`config.mk`:
```
export PLATFORM = ihp-sg13g2
export DESIGN_NAME = ground_pixel_writer
export DESIGN_NICKNAME = d
export VERILOG_FILES = /design/src/rtl/ground_pixel_writer.sv
export SDC_FILE = /design/constraint.sdc
export NUM_CORES = 1
export LEC_CHECK = 0
export ABC_CLOCK_PERIOD_IN_PS = 5300
export BUFFER_PORTS_ARGS = -buffer_cell sg13g2_buf_2
export CORE_ASPECT_RATIO = 1.2
export CORE_UTILIZATION = 25
export CTS_CLUSTER_SIZE = 4
export DETAILED_ROUTE_END_ITERATION = 16
export GPL_TIMING_DRIVEN = 0
export SLEW_MARGIN = 15
export SYNTH_ARGS = -nofsm -noshare
export SYNTH_HDL_FRONTEND = slang
export SYNTH_SLANG_ARGS = --single-unit
```
`constraint.sdc`:
```
create_clock -name clk -period 5.3 [get_ports clk]
set_input_delay 0.265 -clock clk [delete_from_list [all_inputs] [get_ports clk]]
set_output_delay 0.265 -clock clk [all_outputs]
set_load 0.02 [all_outputs]
```
`src/rtl/ground_pixel_writer.sv`:
```
// ground_pixel_writer: depth-tested pixel writer for the ground-sample stream.
// It owns the per-frame clear of the depth and frame RAMs, then runs a 3-stage
// read / wait / compare-and-write pipeline with a two-deep write bypass.
//
// Handshake: 'en' is a qualifier with no back-pressure. A sample presented with
// en=1 in a cycle where busy=0 and frame_start=0 is either accepted (in range)
// or dropped (out of range). While busy=1 every en=1 sample is dropped. The
// pipeline never stalls.
module ground_pixel_writer #(
  parameter int WIDTH     = 321,
  parameter int HEIGHT    = 321,
  parameter int MAX_DEPTH = 511,
  parameter int BG_COLOR  = 0
) (
  input  logic        clk,
  input  logic        rst,
  input  logic        frame_start,
  input  logic        en,
  input  logic [9:0]  in_x,
  input  logic [9:0]  in_y,
  input  logic [9:0]  in_z,
  input  logic [9:0]  in_p,
  output logic [16:0] depth_rd_addr,
  input  logic [9:0]  depth_rd_data,
  output logic [16:0] wr_addr,
  output logic [9:0]  depth_wr_data,
  output logic        depth_we,
  output logic [9:0]  fb_wr_data,
  output logic        fb_we,
  output logic        busy,
  output logic [16:0] drawn_cnt,
  output logic [16:0] drop_cnt
);

  localparam logic [16:0] LP_LAST = 17'(WIDTH * HEIGHT - 1);
  localparam logic [16:0] LP_W    = 17'(WIDTH);
  localparam logic [16:0] LP_H    = 17'(HEIGHT);
  localparam logic [9:0]  LP_MAXD = 10'(MAX_DEPTH);
  localparam logic [9:0]  LP_BG   = 10'(BG_COLOR);
  localparam logic [16:0] LP_SAT  = 17'h1ffff;

  typedef enum logic {ST_CLEAR, ST_RUN} state_t;

  state_t      r_state, w_state_nxt;
  logic [16:0] r_clr_addr, w_clr_addr_nxt;
  logic        w_clear_we;

  logic        r_busy;
  logic        w_in_range, w_accept, w_drop;
  logic [16:0] w_addr;

  logic        r_s1_valid, r_s2_valid;
  logic [16:0] r_s1_addr, r_s2_addr;
  logic [9:0]  r_s1_z, r_s1_p, r_s2_z, r_s2_p;

  logic        r_we, r_prev_we;
  logic [16:0] r_wr_addr, r_prev_addr;
  logic [9:0]  r_wr_data, r_prev_data, r_fb_data;
  logic [9:0]  w_eff_depth;
  logic        w_commit;

  logic [16:0] r_drawn, r_drop;

  // State register and clear-sweep address.
  always_ff @(posedge clk or posedge rst) begin
    if (rst) begin
      r_state    <= ST_CLEAR;
      r_clr_addr <= '0;
    end else begin
      r_state    <= w_state_nxt;
      r_clr_addr <= w_clr_addr_nxt;
    end
  end

  // Next state: frame_start always restarts the sweep; CLEAR walks every address once.
  always_comb begin
    w_state_nxt    = r_state;
    w_clr_addr_nxt = r_clr_addr;
    w_clear_we     = 1'b0;
    if (frame_start) begin
      w_state_nxt    = ST_CLEAR;
      w_clr_addr_nxt = '0;
    end else if (r_state == ST_CLEAR) begin
      w_clear_we = 1'b1;
      if (r_clr_addr == LP_LAST) begin
        w_state_nxt    = ST_RUN;
        w_clr_addr_nxt = '0;
      end else begin
        w_clr_addr_nxt = r_clr_addr + 17'd1;
      end
    end
  end

  // Input qualification: negative coordinates show up as a set sign bit.
  always_comb begin
    w_in_range = !in_x[9] && !in_y[9] && ({7'd0, in_x} < LP_W) && ({7'd0, in_y} < LP_H);
    w_addr     = {7'd0, in_y} * LP_W + {7'd0, in_x};
    w_accept   = en && !frame_start && !r_busy && w_in_range;
    w_drop     = en && !frame_start && (r_busy || !w_in_range);
  end

  // Effective stored depth: newest in-flight write to the same pixel wins over RAM data,
  // because the RAM returns pre-write contents for the two most recent writes.
  always_comb begin
    w_eff_depth = depth_rd_data;
    if (r_we && (r_wr_addr == r_s2_addr)) begin
      w_eff_depth = r_wr_data;
    end else if (r_prev_we && (r_prev_addr == r_s2_addr)) begin
      w_eff_depth = r_prev_data;
    end
    w_commit = r_s2_valid && ($signed(r_s2_z) < $signed(w_eff_depth));
  end

  // S1 (address issue) and S2 (RAM latency); frame_start kills both stages.
  always_ff @(posedge clk or posedge rst) begin
    if (rst) begin
      r_s1_valid <= 1'b0;
      r_s1_addr  <= '0;
      r_s1_z     <= '0;
      r_s1_p     <= '0;
      r_s2_valid <= 1'b0;
      r_s2_addr  <= '0;
      r_s2_z     <= '0;
      r_s2_p     <= '0;
    end else begin
      r_s1_valid <= w_accept;
      if (w_accept) begin
        r_s1_addr <= w_addr;
        r_s1_z    <= in_z;
        r_s1_p    <= in_p;
      end
      r_s2_valid <= r_s1_valid && !frame_start;
      r_s2_addr  <= r_s1_addr;
      r_s2_z     <= r_s1_z;
      r_s2_p     <= r_s1_p;
    end
  end

  // S3 write port: clear writes or depth-test winners; previous write kept for the bypass.
  always_ff @(posedge clk or posedge rst) begin
    if (rst) begin
      r_we        <= 1'b0;
      r_wr_addr   <= '0;
      r_wr_data   <= '0;
      r_fb_data   <= '0;
      r_prev_we   <= 1'b0;
      r_prev_addr <= '0;
      r_prev_data <= '0;
    end else begin
      r_prev_we   <= r_we;
      r_prev_addr <= r_wr_addr;
      r_prev_data <= r_wr_data;
      if (frame_start) begin
        r_we <= 1'b0;
      end else if (w_clear_we) begin
        r_we      <= 1'b1;
        r_wr_addr <= r_clr_addr;
        r_wr_data <= LP_MAXD;
        r_fb_data <= LP_BG;
      end else if (w_commit) begin
        r_we      <= 1'b1;
        r_wr_addr <= r_s2_addr;
        r_wr_data <= r_s2_z;
        r_fb_data <= r_s2_p;
      end else begin
        r_we <= 1'b0;
      end
    end
  end

  // Busy stays high through the cycle showing the last clear write; saturating counters.
  always_ff @(posedge clk or posedge rst) begin
    if (rst) begin
      r_busy  <= 1'b1;
      r_drawn <= '0;
      r_drop  <= '0;
    end else begin
      r_busy <= frame_start || (r_state == ST_CLEAR);
      if (frame_start) begin
        r_drawn <= '0;
        r_drop  <= '0;
      end else begin
        if (w_commit && (r_drawn != LP_SAT)) r_drawn <= r_drawn + 17'd1;
        if (w_drop && (r_drop != LP_SAT))    r_drop  <= r_drop + 17'd1;
      end
    end
  end

  assign depth_rd_addr = r_s1_addr;
  assign wr_addr       = r_wr_addr;
  assign depth_wr_data = r_wr_data;
  assign fb_wr_data    = r_fb_data;
  assign depth_we      = r_we;
  assign fb_we         = r_we;
  assign busy          = r_busy;
  assign drawn_cnt     = r_drawn;
  assign drop_cnt      = r_drop;

endmodule

```
==> metrics <==
wire per inst=33.43 um; Data required, critical path=5.47 ns; Bufs and invs on worst path=7; Iter 0 DRT Violations=550; Critical Path Source Type=flip-flop; violated checks=fanout limit; Well Taps=0; R2R depth=19; All-Layer GR Usage=6.207%; Slew HR=84.10%; Final Cycle Share=64.33%; setup tns final=0 ns; n_diodes=0; Routed Antenna Nets=0; # clock sinks=195; Clk pin slew, worst setup/hold paths=0.02 ns; Power Total=4188 uW; Die H=328.6 um; most frequent cells in the layout=dfrbpq_1 (195), buf_2 (141), buf_1 (130); Cells after Synth=1021; max-slew violations=0; final WL=43.02 mm; synth unique cells=33; WHS=0.1645 ns; HP Start=in_z[1]; Cell Rows=77; layout overhead on the synthesized area=22.48%; setup slack, reg-to-reg=1.89 ns; vias per inst=6.308; clock root cell=buf_16; largest net degree at the start of global routing=17; reg2reg end=fb_wr_data[2]; Worst VDD drop=0.004082 V; setup violators final=0; commonest non-fill, non-tap cell in the layout=dfrbpq_1; placer congestion estimate=0.4999; share of the synthesized area in the top cell type=53.18%; die area=91920 um^2; H-tree levels=5; Final HPWL DP=34.62 mm; Max-Cap Viols=0; RSZ-0062 raised after global routing=no; synthesized area=17960 um^2; Leakage=3.208 uW; Crit-path slowest cell=a221oi_1; #FFs+latches synth=195; fin crit period=3.410 ns; layout cell share with drive strength beyond 1=15.93%; Longest Clk Path Bufs=3; Hold Violations, Final=0; initial antenna violation count=0; Critical Path Fanout Max=8; Crit path max-delay family=simple AND/OR/NAND/NOR gates; Worst Path Class, Setup=reg2reg; Worst Skew=0.007000 ns; number of global-route vias before repair=8426; Die W=279.7 um; setup bufs post-CTS=0; Worst Hold Depth=2; Pwr Density=190.3 nW/um^2; filler instances=4646; register area=9553 um^2; R2R Path Start=r_s2_addr[5]; core region area=71110 um^2; # hold bufs at CTS=0; Fmax=293.3 MHz; max-fanout violation count=1; synth warn=1; first-pass GRT wire length=63.75 mm; Hold Path Class=in2reg; Pre-antenna DRT Iters=5; # nets final=1340; I/O pin count=145; sequential area share after synthesis=53.18%; Num CTS Buffers=49; Yosys top cell by area=dfrbpq_1; synth top area cells=dfrbpq_1 (53%), xnor2_1 (5.1%), o21ai_1 (4.1%); area of the multi-input gates=7327 um^2; Avg Cell Area, Syn=17.59 um^2; syn nets=1075; Starting Density=25.26%; critical path arrival=3.58 ns; grt ovf=0; Worst setup EP type=flip-flop; vias=8119; Final Core Density=30.94%; cells resized by post-CTS repair=0; clock latency on the worst-skew pair=0.29 ns; CTS tree=built; status=complete, but fails checks; worst slew pin tran=0.3986 ns; drt drc=0; crit path cell chain=xor2_1 -> nor4_1 -> and3_1 -> buf_8 -> buf_1 -> nand3_1 -> and4_1 -> nor4_1 -> o21ai_1 -> a221oi_1 -> o21ai_1 -> a21oi_1 -> buf_8 -> buf_1 -> and2_1 -> buf_8 -> buf_16 -> buf_1 -> a21o_1; crit-path max cell delay=0.31 ns; IO buf count=136; Hold EP=r_s1_z[1]
==> metrics by stage <==
step | setup slack (ns) | std cells | area [um^2]
after global routing | 1.621 | 1287 | 22000
after detailed placement | 1.903 | 1235 | 19760
after CTS | 1.833 | 1287 | 22000
final | 1.890 | 1287 | 22000
after global placement | 0.03628 | 1157 | 19200
after floorplan | 1.520 | 1021 | 17960
==> state kept, by name, indices dropped and copies added, names as in the netlist <==
signal         flops
r_clr_addr        17
r_prev_addr       17
r_s2_addr         17
r_s2_z            10
depth_wr_data     10
wr_addr           17
r_s1_z            10
fb_wr_data        10
r_prev_data       10
r_s1_p            10
drop_cnt          17
depth_we           1
r_s2_p            10
r_prev_we          1
depth_rd_addr     17
drawn_cnt         17
r_s2_valid         1
r_state            1
busy               1
r_s1_valid         1
==> how the worst max path moves through the flow <==
stage | start | to | cells past startpoint
3_5_place_dp | r_s2_addr[9] | fb_wr_data[1] | 19
5_1_grt | r_s2_addr[5] | fb_wr_data[2] | 19
6_report | r_s2_addr[5] | fb_wr_data[2] | 19
3_3_place_gp | rst | r_s1_p[7] | 2
4_1_cts | r_s2_addr[5] | wr_addr[1] | 19
2_1_floorplan | rst | busy | 1
==> cell usage after synthesis <==
library cell / instances
a21o_1: 41
a21oi_1: 61
a221oi_1: 10
a22oi_1: 12
and2_1: 20
and3_1: 13
and4_1: 11
buf_1: 52
buf_16: 2
buf_2: 5
buf_4: 1
buf_8: 7
dfrbpq_1: 195
inv_1: 72
mux2_1: 33
nand2_1: 65
nand2_2: 2
nand2b_1: 9
nand3_1: 48
nand3b_1: 5
nand4_1: 17
nor2_1: 76
nor2_2: 1
nor2b_1: 18
nor3_1: 25
nor3_2: 1
nor4_1: 17
nor4_2: 1
o21ai_1: 82
or2_1: 5
or3_1: 4
xnor2_1: 63
xor2_1: 47
==> routing by layer <==
layer   GRT usage, %  wire length [um]  vias up  share of wire (%)
Metal1             -                 -     4161                  -
Metal2         15.96             23430     3755                 54
Metal3         9.329             18210      199                 42
Metal4        0.1618              1369        4                3.2
Metal5             0                16        -              0.037
==> power by group <==
part           internal, uW  switching [uW]  total (uW)
Clock                  1340             532        1880
Sequential             2000            11.8        2020
Combinational           118             178         297
Total                  3460             722        4190
==> cells by family after synthesis <==
| kind of cell | Yosys count | share of synthesized area [%] |
|---|---|---|
| buffers and inverters | 139 | 6.040 |
| AO/OA/AOI/OAI | 206 | 11.65 |
| flip-flops | 195 | 53.18 |
| AND/OR/NAND/NOR | 338 | 16.91 |
| XOR/XNOR | 110 | 8.888 |
| multiplexers | 33 | 3.333 |
==> worst reg2reg max path, stage by stage (launching register included) <==
cell	delay (ns)
dfrbpq_1	0.21
xor2_1	0.13
nor4_1	0.30
and3_1	0.23
buf_8	0.09
buf_1	0.18
nand3_1	0.14
and4_1	0.13
nor4_1	0.17
o21ai_1	0.11
a221oi_1	0.31
o21ai_1	0.16
a21oi_1	0.13
buf_8	0.10
buf_1	0.21
and2_1	0.17
buf_8	0.11
buf_16	0.08
buf_1	0.19
a21o_1	0.16
==> area by class of cell <==
type	instances	share of cell area, %
clock inverters	3	0.07421
clock buffers	49	10.10
multi-input cells	687	33.30
inverters	72	1.781
plain buffers	67	3.150
flip-flops and latches	195	43.42
repair buffers	214	8.180
(Power assumes the default switching activity.)
